`src/rtl/uart_tx.sv`:
```
// Buffered 8N1 UART transmitter: a valid/ready FIFO feeds a start/data/stop serialiser.
// Define UART_TX_PARITY_EN to insert an even-parity bit between bit 7 and stop (8E1).
module uart_tx #(
  parameter int CLKS_PER_BIT = 868,
  parameter int DEPTH        = 16
) (
  input  logic                       clk,
  input  logic                       reset,
  input  logic [7:0]                 tx_data,
  input  logic                       tx_valid,
  output logic                       tx_ready,
  output logic                       tx,
  output logic                       tx_busy,
  output logic [$clog2(DEPTH+1)-1:0] tx_count
);

  localparam int AW = $clog2(DEPTH);
  localparam int CW = $clog2(DEPTH + 1);
  localparam int BW = (CLKS_PER_BIT > 1) ? $clog2(CLKS_PER_BIT) : 1;

`ifdef UART_TX_PARITY_EN
  typedef enum logic [2:0] {
    S_IDLE   = 3'd0,
    S_START  = 3'd1,
    S_DATA   = 3'd2,
    S_PARITY = 3'd3,
    S_STOP   = 3'd4
  } state_t;
`else
  typedef enum logic [2:0] {
    S_IDLE  = 3'd0,
    S_START = 3'd1,
    S_DATA  = 3'd2,
    S_STOP  = 3'd4
  } state_t;
`endif

  function automatic logic even_parity(input logic [7:0] d);
    return ^d;
  endfunction

  logic [7:0]    r_mem [DEPTH];
  logic [AW-1:0] r_wr_ptr;
  logic [AW-1:0] r_rd_ptr;
  logic [CW-1:0] r_count;
  state_t        r_state;
  logic [BW-1:0] r_baud;
  logic [2:0]    r_bit_idx;
  logic [7:0]    r_shift;
  logic          r_tx;
`ifdef UART_TX_PARITY_EN
  logic          r_parity;
`endif

  logic w_push;
  logic w_pop;
  logic w_bit_end;
  logic w_fifo_nempty;

  assign tx_ready      = (r_count != CW'(DEPTH));
  assign w_push        = tx_valid && tx_ready;
  assign w_fifo_nempty = (r_count != CW'(0));
  assign w_bit_end     = (r_baud == BW'(CLKS_PER_BIT - 1));
  // The FSM takes the FIFO head either from idle or on the last stop-bit cycle.
  assign w_pop         = w_fifo_nempty &&
                         ((r_state == S_IDLE) || ((r_state == S_STOP) && w_bit_end));

  assign tx       = r_tx;
  assign tx_count = r_count;
  assign tx_busy  = (r_state != S_IDLE) || w_fifo_nempty;

  always_ff @(posedge clk) begin
    if (w_push) begin
      r_mem[r_wr_ptr] <= tx_data;
    end
  end

  always_ff @(posedge clk or negedge reset) begin
    if (!reset) begin
      r_wr_ptr <= AW'(0);
      r_rd_ptr <= AW'(0);
      r_count  <= CW'(0);
    end else begin
      if (w_push) begin
        r_wr_ptr <= r_wr_ptr + AW'(1);
      end
      if (w_pop) begin
        r_rd_ptr <= r_rd_ptr + AW'(1);
      end
      case ({w_push, w_pop})
        2'b10:   r_count <= r_count + CW'(1);
        2'b01:   r_count <= r_count - CW'(1);
        default: r_count <= r_count;
      endcase
    end
  end

  always_ff @(posedge clk or negedge reset) begin
    if (!reset) begin
      r_state   <= S_IDLE;
      r_baud    <= BW'(0);
      r_bit_idx <= 3'd0;
      r_shift   <= 8'h00;
      r_tx      <= 1'b1;
`ifdef UART_TX_PARITY_EN
      r_parity  <= 1'b0;
`endif
    end else begin
      case (r_state)
        S_IDLE: begin
          r_tx      <= 1'b1;
          r_baud    <= BW'(0);
          r_bit_idx <= 3'd0;
          if (w_pop) begin
            r_shift <= r_mem[r_rd_ptr];
`ifdef UART_TX_PARITY_EN
            r_parity <= even_parity(r_mem[r_rd_ptr]);
`endif
            r_tx    <= 1'b0;
            r_state <= S_START;
          end
        end
        S_START: begin
          if (w_bit_end) begin
            r_baud    <= BW'(0);
            r_bit_idx <= 3'd0;
            r_tx      <= r_shift[0];
            r_state   <= S_DATA;
          end else begin
            r_baud <= r_baud + BW'(1);
          end
        end
        S_DATA: begin
          if (w_bit_end) begin
            r_baud <= BW'(0);
            if (r_bit_idx == 3'd7) begin
`ifdef UART_TX_PARITY_EN
              r_tx    <= r_parity;
              r_state <= S_PARITY;
`else
              r_tx    <= 1'b1;
              r_state <= S_STOP;
`endif
            end else begin
              r_shift   <= r_shift >> 1;
              r_tx      <= r_shift[1];
              r_bit_idx <= r_bit_idx + 3'd1;
            end
          end else begin
            r_baud <= r_baud + BW'(1);
          end
        end
`ifdef UART_TX_PARITY_EN
        S_PARITY: begin
          if (w_bit_end) begin
            r_baud  <= BW'(0);
            r_tx    <= 1'b1;
            r_state <= S_STOP;
          end else begin
            r_baud <= r_baud + BW'(1);
          end
        end
`endif
        S_STOP: begin
          if (w_bit_end) begin
            r_baud <= BW'(0);
            // Chain straight into the next start bit when more data is queued.
            if (w_pop) begin
              r_shift <= r_mem[r_rd_ptr];
`ifdef UART_TX_PARITY_EN
              r_parity <= even_parity(r_mem[r_rd_ptr]);
`endif
              r_tx    <= 1'b0;
              r_state <= S_START;
            end else begin
              r_tx    <= 1'b1;
              r_state <= S_IDLE;
            end
          end else begin
            r_baud <= r_baud + BW'(1);
          end
        end
        default: begin
          r_tx    <= 1'b1;
          r_baud  <= BW'(0);
          r_state <= S_IDLE;
        end
      endcase
    end
  end

endmodule

```
`config.mk`:
```
export PLATFORM = asap7
export DESIGN_NAME = uart_tx
export DESIGN_NICKNAME = d
export VERILOG_FILES = /design/src/rtl/uart_tx.sv
export SDC_FILE = /design/constraint.sdc
export NUM_CORES = 1
export LEC_CHECK = 0
export BUFFER_PORTS_ARGS = -buffer_cell BUFx2_ASAP7_75t_R
export CORE_MARGIN = 1
export CORE_UTILIZATION = 33
export CORNER = TC
export CTS_BUF_LIST = BUFx2_ASAP7_75t_R
export DETAILED_ROUTE_END_ITERATION = 7
export SLEW_MARGIN = 15
export SYNTH_ARGS = -nofsm -noshare
export SYNTH_HDL_FRONTEND = slang
export SYNTH_SLANG_ARGS = --single-unit
export TNS_END_PERCENT = 1
```
`constraint.sdc`:
```
# times in ps, capacitances in fF
create_clock -name clk -period 710 [get_ports clk]
set_input_delay 35.5 -clock clk [delete_from_list [all_inputs] [get_ports clk]]
set_output_delay 35.5 -clock clk [all_outputs]
set_load 1 [all_outputs]
```
==> results of run 1 <==
-- cells in the mapped netlist, types with 7 or more instances --
cell         number
AO21x1          148
DFFHQNx1        128
NOR2x1          104
AND2x2           68
NAND2x1          61
OA21x2           43
DFFASRHQNx1      38
BUFx2            35
INVx1            32
AND3x1           27
AO22x1           20
OR3x1            19
BUFx6f           14
AO21x2           12
XNOR2x2           9
AO221x1           8
BUFx3             7
OA211x2           7
OAI21x1           7
-- state kept, by name, indices dropped and copies added (netlist names) --
name,count
r_wr_ptr,4
r_bit_idx,3
tx,1
r_rd_ptr,4
r_state,3
tx_count,5
r_mem,128
r_baud,10
r_shift,8
-- metal layers --
metal,GRT usage,share of wire
M4,0.0156,0.064
M6,0,0
M2,0.164,0.47
M3,0.116,0.45
M7,0,0
M5,0.0115,0.012
-- cell usage in the layout (no fill, tap or decap), types with 3 or more instances in the layout --
cell	n
AO21x1	148
DFFHQNx1	128
NOR2x1	104
AND2x2	68
BUFx2	64
NAND2x1	61
OA21x2	43
DFFASRHQNx1	38
TIEHIx1	38
INVx1	32
AND3x1	27
AO22x1	20
OR3x1	19
AO21x2	12
XNOR2x2	9
AO221x1	8
OAI21x1	7
OA211x2	7
AOI21x1	6
AOI221x1	6
OR4x1	5
AND5x2	4
OR2x2	4
CKINVDCx6p67	4
INVx2	3
INVx5	3
-- power groups by stage --
| stage | clock network [µW] | registers [µW] | logic [µW] |
|---|---|---|---|
| after detailed placement | 0 | 633 | 639 |
| after CTS | 168 | 619 | 644 |
| after global placement | 0 | 633 | 637 |
| after floorplan | 0 | 609 | 615 |
| after global routing | 176 | 629 | 679 |
| final | 165 | 619 | 643 |
-- layout make-up --
cell class | instances | area, µm² | share of cell area
Multi-Input combinational cell | 583 | 57.3 | 0.460
Sequential cell | 166 | 51.7 | 0.415
Tap cell | 138 | 4.02 | 0.0323
Timing Repair Buffer | 49 | 3.60 | 0.0289
Clock inverter | 15 | 3.48 | 0.0280
Tie cell | 38 | 1.66 | 0.0133
Inverter | 34 | 1.52 | 0.0122
Clock buffer | 17 | 1.24 | 0.00995
-- through the flow --
stage / utilization / power [µW] / cells / hold slack, ps
floorplan: - / 1220 / 884 / 8.83
global placement: 0.336 / 1270 / 979 / 57.2
detailed placement: 0.336 / 1270 / 979 / 57.8
CTS: 0.355 / 1430 / 1036 / 0.407
global route: 0.356 / 1480 / 1040 / 0.682
finish: 0.356 / 1430 / 1040 / 10.3
-- cells by family (layout without fill, tap and decap cells) --
logic type,Yosys count,in the layout,synth area share
compound gates,264,264,0.229
flops,166,166,0.440
buf+inv,97,115,0.0716
fa+ha+maj,2,2,0.00348
other cells,1,38,0.000372
xor+xnor,13,13,0.0180
simple gates,304,304,0.237
-- worst max-delay path, delay by kind of cell (launching register included) --
kind                       cells  cell delay [ps]
and+or+nand+nor                4              122
AOI/OAI and AO/OA              2               34
DFF                            1              107
adders and majority gates      2               59
buffers and inverters          3               70
xor gates and xnor gates       1               23
-- worst max path at each step --
stage                                    to  slack, ps  cells past startpoint
finish              tx_count[3]$_DFFE_PN0P_        275                     12
global route        tx_count[3]$_DFFE_PN0P_        252                     12
CTS                 tx_count[3]$_DFFE_PN0P_        273                     12
detailed placement  tx_count[3]$_DFFE_PN0P_        287                     12
global placement    tx_count[3]$_DFFE_PN0P_        289                     12
floorplan           tx_count[3]$_DFFE_PN0P_        317                     12
-- what timing repair did --
item | in CTS | in global routing
hold buffers | 25 | 4
setup buffers | 0 | 0
endpoints found under the setup margin | 0 | 0
endpoints found under the hold margin | 166 | 17
==> results.toml, run 1 <==
[run_status]
status = "finished, final reports clean"

[timing]
fin_ws_ps = 275
worstMarginPinSlew_ps = 185
fmax_ghz = 2.30
hold_viol_final = 0
tns_ps = 0
clock-skew-final_ps = 10.9
slew_viol_final = 0
rsz0062_at_grt = "no"
max_slew_margin = 0.421
post-route-period-util = 0.612
min_period_ps = 435
finalSetupViolations = 0

[setup_path]
crit_chain = "NAND2x1 > NOR2x1 > AND2x2 > NAND2x1 > INVx1 > FAx1 > INVx1 > FAx1 > INVx1 > AOI21x1 > AO21x1 > XNOR2x2"
max_stage_delay_ps = 107
cp_slowest_cell = "DFFASRHQNx1"
crit_start = "r_state[0]$_DFFE_PN0P_"
ff2ff_setup_slack_ps = 275
cp.required_ps = 784
crit-reg2reg-launch = "r_state[0]$_DFFE_PN0P_"
end_kind = "flip-flop"
crit_path_start_kind = "flip-flop"
cp_max_fo = 12
reg2reg_depth = 12
path_common_cell = "INVx1"
worst_ep_arrival_time_ps = 508
r2r_end = "tx_count[3]$_DFFE_PN0P_"
critical_path_class = "reg2reg"

[global_route]
grt_usage = 0.0627
grt_max_degree = 69
gr-total-overflow = 0
grt_pass1_wl_um = 3490
grt_pass1_vias = 6689

[yosys]
netlist_area_um2 = 117
syn_area_per_cell_um2 = 0.139
synth_area_leaders = "DFFHQNx1 (32%), DFFASRHQNx1 (12%), AO21x1 (11%), NOR2x1 (7.7%), AND2x2 (5.1%)"
synthArstFlopShare = 0.229
synth_cells = 847
synth_top_area_share = 0.318
ys_types = 43
synthFlopType = "DFFHQNx1"
synth_top_cell_by_area = "DFFHQNx1"
ys_warn_count = 1
ys_ff_latch = 166
synth-seq-area-share = 0.440

[pwr]
p_leak_uw = 0.0888
clockPowerShare = 0.116
pwr-share-comb = 0.451
ir_drop_mv = 2.49
switching_power_uw = 523
p_sw_frac = 0.367
seqPwrFrac = 0.434
intPower_uw = 904
power.density_nw_per_um2 = 11500

[worst_hold_path]
min-delay-start = "tx_data[5]"
holdPathStages = 4
hold_class = "in2reg"
min_to = "r_mem[0][5]$_DFFE_PP_"

[cts]
cts_resized = 0
cts_buffers = 17
clkSinkCount = 166
cts.clk_slew.worst_paths_ps = 55
cts_tree = "built"
clock_latency_ps = 92
cts-root-buf = "BUFx2"
htreeDepth = 4
clockBufferDepth = 2

[floorplanning]
die_h_um = 20.9
row_count = 69
io_pins = 19
chipWidth_um = 20.9
dieArea_um2 = 435
core_area_um2 = 350
start_util = 0.336

[placement]
port_buffers = 18
dpl.hpwl_um = 1370
placed_area_um2 = 118
finalWeightedCongestion = 0.562
place_ws_ps = 287

[drt]
wl_m3_um = 1000
drtIter0Drc = 143
routed_wl_um = 2210
m4WireLength_um = 141
wirelength_m2_um = 1040
routed_via_density = 7.09
wl_per_cell_um = 2.12
antenna_left = 0
first_pass_iters = 4
dr_total_vias = 7374
drc = 0

[finish]
num_antenna_cells = 0
fin_nets = 902
n_fill_cell = 1635
design_area_um2 = 125
area_growth_pct = 6.02
layout-drive-gt1-share = 0.268

[flow_run]
cap_viol_max_count = 0
Note: power is estimated with default switching activity, not from simulation.
==> run 2, diff against run 1 <==
--- a/config.mk
+++ b/config.mk
@@ -5,6 +5,7 @@
 export SDC_FILE = /design/constraint.sdc
 export NUM_CORES = 1
 export LEC_CHECK = 0
+export ABC_AREA = 1
 export BUFFER_PORTS_ARGS = -buffer_cell BUFx2_ASAP7_75t_R
 export CORE_MARGIN = 1
 export CORE_UTILIZATION = 33
==> constraint.sdc (replaced) <==
# times in ps, capacitances in fF
create_clock -name clk -period 425 [get_ports clk]
set_input_delay 21.25 -clock clk [delete_from_list [all_inputs] [get_ports clk]]
set_output_delay 21.25 -clock clk [all_outputs]
set_load 1 [all_outputs]
==> run 2 against run 1 <==
Compared with the run above:
- first-iteration DRC count rose by 17%
- synthesized area rose by 5.4%
- clock-buffer cell count stayed put
- sequential share of layout area decreased by 3.1 points
- register-to-register slack worse by 250 ps
- combinational power fell by 5.8%
- via count up 9.8%
- routed wire length is 11% higher
- flip-flop and latch count unchanged
- critical path type unchanged
- largest cell class unchanged
- largest power group is now sequential cells
==> results.toml, run 2 <==
[global_route]
m4_usage = 0.0143
grt_busiest_layer = "M2"
grt_util_m2 = 0.170
grt_pass1_wl_um = 3840
grt_pass1_vias = 7127
grt_usage = 0.0666
gr-total-overflow = 0
grt_max_degree = 69
grt_use_m3 = 0.130

[setup_path]
critPathTopFamily = "simple AND/OR/NAND/NOR gates"
worst_ep_arrival_time_ps = 473
path_common_cell = "NAND2x1"
cp.required_ps = 495
crit_chain = "NOR2x1 > NAND2x1 > NOR2x2 > NAND2x2 > AOI21x1 > NAND2x2 > INVx2 > FAx1 > INVx1 > FAx1 > XOR2x2 > NAND2x1 > OA21x2 > NAND2x1"
r2r_end = "tx_count[3]$_DFFE_PN0P_"
crit-reg2reg-launch = "r_baud[9]$_DFF_PN0_"
crit_path_start_kind = "flip-flop"
cp_max_fo = 6
max_stage_delay_ps = 79
crit_start = "r_baud[9]$_DFF_PN0_"
cp_slowest_cell = "DFFASRHQNx1"
cp.buffers_inverters = 2
critical_path_class = "reg2reg"
end_kind = "flip-flop"
reg2reg_depth = 14
ff2ff_setup_slack_ps = 22

[drt]
antenna_left = 0
first_pass_iters = 4
wl_per_cell_um = 2.16
dr_total_vias = 8096
routed_via_density = 7.13
drtIter0Drc = 167
wl_m3_um = 1180
routed_wl_um = 2450
drc = 0
wirelength_m2_um = 1100
m4WireLength_um = 145

[floorplanning]
core_area_um2 = 371
die_h_um = 21.4
io_pins = 19
chipWidth_um = 21.4
dieArea_um2 = 457
row_count = 71
start_util = 0.334

[placement]
port_buffers = 18
placed_area_um2 = 127
finalWeightedCongestion = 0.545
dpl.hpwl_um = 1500
place_ws_ps = 29.4

[yosys]
syn_area_per_cell_um2 = 0.135
synthFlopType = "DFFHQNx1"
ys_top_cells_by_count = "NAND2x1 (168), OA21x2 (132), DFFHQNx1 (128), AO21x1 (96), AOI21x1 (64)"
synthArstFlopShare = 0.229
synth_area_leaders = "DFFHQNx1 (30%), NAND2x1 (12%), DFFASRHQNx1 (12%), OA21x2 (11%), AO21x1 (6.8%)"
synth_top_area_share = 0.302
synth_cells = 914
netlist_area_um2 = 124
ys_ff_latch = 166
synth_most_common_cell = "NAND2x1"
ys_types = 30
synth_top_cell_by_area = "DFFHQNx1"
synth-seq-area-share = 0.418
ys_warn_count = 1

[pwr]
switching_power_uw = 621
seqPwrFrac = 0.509
clockPowerShare = 0.155
p_sw_frac = 0.344
ir_drop_mv = 3.93
power.density_nw_per_um2 = 13400
pwr-share-comb = 0.336
p_leak_uw = 0.112
intPower_uw = 1180

[finish]
largest_reg_flops = 128
fin_nets = 994
design_area_um2 = 134
layout_commonest_cell = "NAND2x1"
regMostFlops = "r_mem"
area_growth_pct = 8.65
n_fill_cell = 1732
layout-drive-gt1-share = 0.282
reg_top3 = "r_mem x128, r_baud x10, r_shift x8"
num_antenna_cells = 0
most-common-layout-cells = "NAND2x1 (168), OA21x2 (132), DFFHQNx1 (128)"

[worst_hold_path]
holdPathStages = 8
min_to = "tx_count[4]$_DFFE_PN0P_"
min-delay-start = "tx_valid"
hold_class = "in2reg"

[cts]
clock_latency_ps = 95
cts_buffers = 17
cts-root-buf = "BUFx2"
cts.clk_slew.worst_paths_ps = 54
clockBufferDepth = 2
clkSinkCount = 166
htreeDepth = 4
cts_tree = "built"
cts_resized = 0

[timing]
slew_viol_final = 0
clock-skew-final_ps = 12.5
fmax_ghz = 2.48
hold_viol_final = 0
worstMarginPinSlew_ps = 216
tns_ps = 0
min_period_ps = 403
max_slew_margin = 0.325
whs_ps = 6.00
post-route-period-util = 0.948
rsz0062_at_grt = "no"
finalSetupViolations = 0
fin_ws_ps = 22.1

[run_status]
status = "finished, final reports clean"

[flow_run]
cap_viol_max_count = 0
==> run 2: changes by cell type in the layout (fill, tap and decap cells not counted), moves of 11 or more <==
cell / previous run / this run
AND3x1: 27 / 12
AO22x1: 20 / 0
AO21x1: 148 / 96
AOI21x1: 6 / 64
OR3x1: 19 / 3
OA21x2: 43 / 132
OAI21x1: 7 / 41
INVx1: 32 / 60
NOR2x1: 104 / 41
AND2x2: 68 / 11
NAND2x2: 0 / 19
NAND2x1: 61 / 168
AO21x2: 12 / 1
==> run 2: repair_timing <==
| item | CTS | global route |
|---|---|---|
| hold buffers | 29 | 4 |
| hold endpoints to repair | 168 | 6 |
| setup buffers | 0 | 0 |
==> run 2: worst max path at each step <==
stage | slack, ps | end | cells after the start
floorplan | -2 | tx_count[3]$_DFFE_PN0P_ | 14
global placement | 35 | tx_count[3]$_DFFE_PN0P_ | 14
detailed placement | 29 | tx_count[3]$_DFFE_PN0P_ | 14
CTS | 21 | tx_count[3]$_DFFE_PN0P_ | 14
global route | 4 | tx_count[3]$_DFFE_PN0P_ | 14
finish | 22 | tx_count[3]$_DFFE_PN0P_ | 14
==> run 2: final cells by class <==
| cell class | count | area (µm²) | area share |
|---|---|---|---|
| Multi-Input combinational cell | 630 | 64.3 | 0.478 |
| Sequential cell | 166 | 51.7 | 0.385 |
| Timing Repair Buffer | 63 | 4.88 | 0.0363 |
| Tap cell | 142 | 4.14 | 0.0308 |
| Clock inverter | 15 | 3.59 | 0.0267 |
| Inverter | 65 | 2.93 | 0.0218 |
| Tie cell | 38 | 1.66 | 0.0124 |
| Clock buffer | 17 | 1.24 | 0.00922 |
==> run 2: logic make-up after synthesis <==
kind of cell / synth area share
xor gates and xnor gates: 0.0105
adders and majority gates: 0.00330
AOI/OAI and AO/OA: 0.285
and+or+nand+nor: 0.221
buffers and inverters: 0.0622
other: 0.000353
DFF: 0.418
==> run 2: worst reg2reg max path: stages, from the launching register on <==
cell,delay [ps]
DFFASRHQNx1,79
NOR2x1,26
NAND2x1,25
NOR2x2,18
NAND2x2,16
AOI21x1,18
NAND2x2,29
INVx2,20
FAx1,24
INVx1,25
FAx1,31
XOR2x2,32
NAND2x1,10
OA21x2,19
NAND2x1,10
==> run 2: power by group through the flow <==
stage | sequential [µW] | combinational (µW) | clock [µW]
after floorplan | 929 | 561 | 0
after global placement | 941 | 595 | 0
after detailed placement | 941 | 599 | 0
after CTS | 919 | 608 | 285
after global routing | 932 | 641 | 299
final | 919 | 606 | 281
==> run 2: per-layer routing <==
| metal | up-vias | share of wire |
|---|---|---|
| M1 | 3108 | - |
| M2 | 4651 | 0.45 |
| M3 | 313 | 0.48 |
| M4 | 24 | 0.059 |
| M5 | 0 | 0.0073 |
| M6 | 0 | 0 |
| M7 | - | 0 |
==> run 2: stage by stage <==
step                      power (µW)  instances  utilization
final                           1810       1136        0.363
after global routing            1870       1136        0.363
after global placement          1540       1071        0.343
after CTS                       1810       1132        0.362
after floorplan                 1490        951            -
after detailed placement        1540       1071        0.343
==> run 3, diff against run 2 <==
--- a/config.mk
+++ b/config.mk
@@ -11,7 +11,10 @@
 export CORE_UTILIZATION = 33
 export CORNER = TC
 export CTS_BUF_LIST = BUFx2_ASAP7_75t_R
+export CTS_CLUSTER_DIAMETER = 25
 export DETAILED_ROUTE_END_ITERATION = 7
+export MAX_ROUTING_LAYER = M5
+export SKIP_CTS_REPAIR_TIMING = 1
 export SLEW_MARGIN = 15
 export SYNTH_ARGS = -nofsm -noshare
 export SYNTH_HDL_FRONTEND = slang
==> run 3 against run 2 <==
Compared with the run above:
- clock-buffer cell count is the same
- setup slack lost 2.2 ps
- clock skew grew 0.52 ps
- largest cell class unchanged
- largest power group unchanged
==> results.toml, run 3 (same netlist as run 2, synthesis figures left out) <==
[setup_path]
endpoint = "tx_count[3]$_DFFE_PN0P_"
r2r_end = "tx_count[3]$_DFFE_PN0P_"
critPathTopFamily = "simple AND/OR/NAND/NOR gates"
max_stage_delay_ps = 82
reg2reg_depth = 14
crit-reg2reg-launch = "r_baud[0]$_DFF_PN0_"
ff2ff_setup_slack_ps = 20
crit_path_start_kind = "flip-flop"
critical_path_class = "reg2reg"
worst_ep_arrival_time_ps = 474
cp.required_ps = 494
cp_slowest_cell = "DFFASRHQNx1"
end_kind = "flip-flop"
crit_start = "r_baud[0]$_DFF_PN0_"
cp_max_fo = 6
cp_num_cells = 14
cp.buffers_inverters = 2
path_common_cell = "NAND2x2"
crit_chain = "NOR2x2 > NAND2x2 > NOR2x2 > NAND2x2 > AOI21x1 > NAND2x2 > INVx2 > FAx1 > INVx1 > FAx1 > XOR2x2 > NAND2x1 > OA21x2 > NAND2x1"

[finish]
most-common-layout-cells = "NAND2x1 (168), OA21x2 (132), DFFHQNx1 (128)"
regMostFlops = "r_mem"
num_antenna_cells = 0
fin_nets = 994
reg_top3 = "r_mem x128, r_baud x10, r_shift x8"
layout-drive-gt1-share = 0.282
layout_commonest_cell = "NAND2x1"
area_growth_pct = 8.08
n_fill_cell = 1734
largest_reg_flops = 128
finish.utilization = 0.361
design_area_um2 = 134

[drt]
routed_wl_um = 2470
antenna_left = 0
drc = 0
wl_per_cell_um = 2.17
drtIter0Drc = 150
first_pass_iters = 3
dr_total_vias = 7996
routed_via_density = 7.04

[pwr]
power_uw = 1800
ir_drop_mv = 3.04
power.density_nw_per_um2 = 13400
p_leak_uw = 0.112

[cts]
cts-root-buf = "BUFx2"
cts_buffers = 17
htreeDepth = 4
cts.clk_slew.worst_paths_ps = 53
clkSinkCount = 166
clock_latency_ps = 94
clockBufferDepth = 2
cts_tree = "built"

[floorplanning]
row_count = 71
dieArea_um2 = 457
chipWidth_um = 21.4
start_util = 0.334
io_pins = 19
core_area_um2 = 371
die_h_um = 21.4

[global_route]
grt_pass1_vias = 7056
grt_pass1_wl_um = 3730
grt_usage = 0.0838
grt_max_degree = 69
gr-total-overflow = 0

[timing]
max_slew_margin = 0.327
hold_viol_final = 0
clock-skew-final_ps = 13.1
worstMarginPinSlew_ps = 215
min_period_ps = 405
whs_ps = 5.88
finalSetupViolations = 0
fmax_ghz = 2.47
slew_viol_final = 0
fin_ws_ps = 19.9
post-route-period-util = 0.953
rsz0062_at_grt = "no"

[placement]
dpl.hpwl_um = 1500
finalWeightedCongestion = 0.587
placed_area_um2 = 127
port_buffers = 18
place_ws_ps = 30.1

[flow_run]
cap_viol_max_count = 0

[run_status]
status = "finished, final reports clean"

[worst_hold_path]
holdPathStages = 6
hold_class = "in2reg"
[run 3: cell count changes in the layout (fill, tap and decap cells not counted)]
| cell | delta |
|---|---|
| CKINVDCx10 | -2 |
| CKINVDCx5p33 | -2 |
| CKINVDCx6p67 | +2 |
| CKINVDCx8 | -1 |
| INVx2 | +1 |
| INVx4 | +1 |
| INVx6 | +1 |
[run 3: worst reg2reg max path, stage by stage (launching register included)]
cell         delay (ps)
DFFASRHQNx1          82
NOR2x2               28
NAND2x2              21
NOR2x2               19
NAND2x2              17
AOI21x1              18
NAND2x2              30
INVx2                20
FAx1                 25
INVx1                26
FAx1                 29
XOR2x2               32
NAND2x1              10
OA21x2               19
NAND2x1              10
[run 3: routing by layer]
| metal | routed length [µm] | part of all wire | GRT usage |
|---|---|---|---|
| M2 | 1130 | 0.46 | 0.161 |
| M3 | 1200 | 0.48 | 0.128 |
| M4 | 127 | 0.051 | 0.0130 |
| M5 | 19 | 0.0077 | 0.00959 |
| M6 | 0 | 0 | - |
| M7 | 0 | 0 | - |
[run 3: layout make-up]
class | count | area [µm²] | area share
Sequential cell | 166 | 51.7 | 0.387
Clock inverter | 15 | 2.89 | 0.0216
Multi-Input combinational cell | 630 | 64.3 | 0.481
Tie cell | 38 | 1.66 | 0.0124
Inverter | 65 | 2.93 | 0.0219
Tap cell | 142 | 4.14 | 0.0310
Timing Repair Buffer | 63 | 4.88 | 0.0365
Clock buffer | 17 | 1.24 | 0.00926
[run 3: how the worst min path moves through the flow]
stage | slack, ps | start | end
2_1_floorplan | -5 | reset | tx$_DFFE_PN1P_
3_3_place_gp | 57 | tx$_DFFE_PN1P_ | tx$_DFFE_PN1P_
3_5_place_dp | 58 | tx$_DFFE_PN1P_ | tx$_DFFE_PN1P_
4_1_cts | -43 | reset | r_baud[4]$_DFF_PN0_
5_1_grt | 0.6 | tx_data[1] | r_mem[4][1]$_DFFE_PP_
6_report | 6 | tx_data[0] | r_mem[13][0]$_DFFE_PP_
[run 3: metrics by stage]
step	std cells	TNS, ps
final	1136	0
after CTS	1103	0
after detailed placement	1071	0
after global placement	1071	0
after global routing	1136	0
after floorplan	951	-2.31
[run 3: report_power, final]
| group | internal [µW] | switching, µW |
|---|---|---|
| registers | 775 | 143 |
| logic | 341 | 270 |
| clock network | 66.6 | 200 |
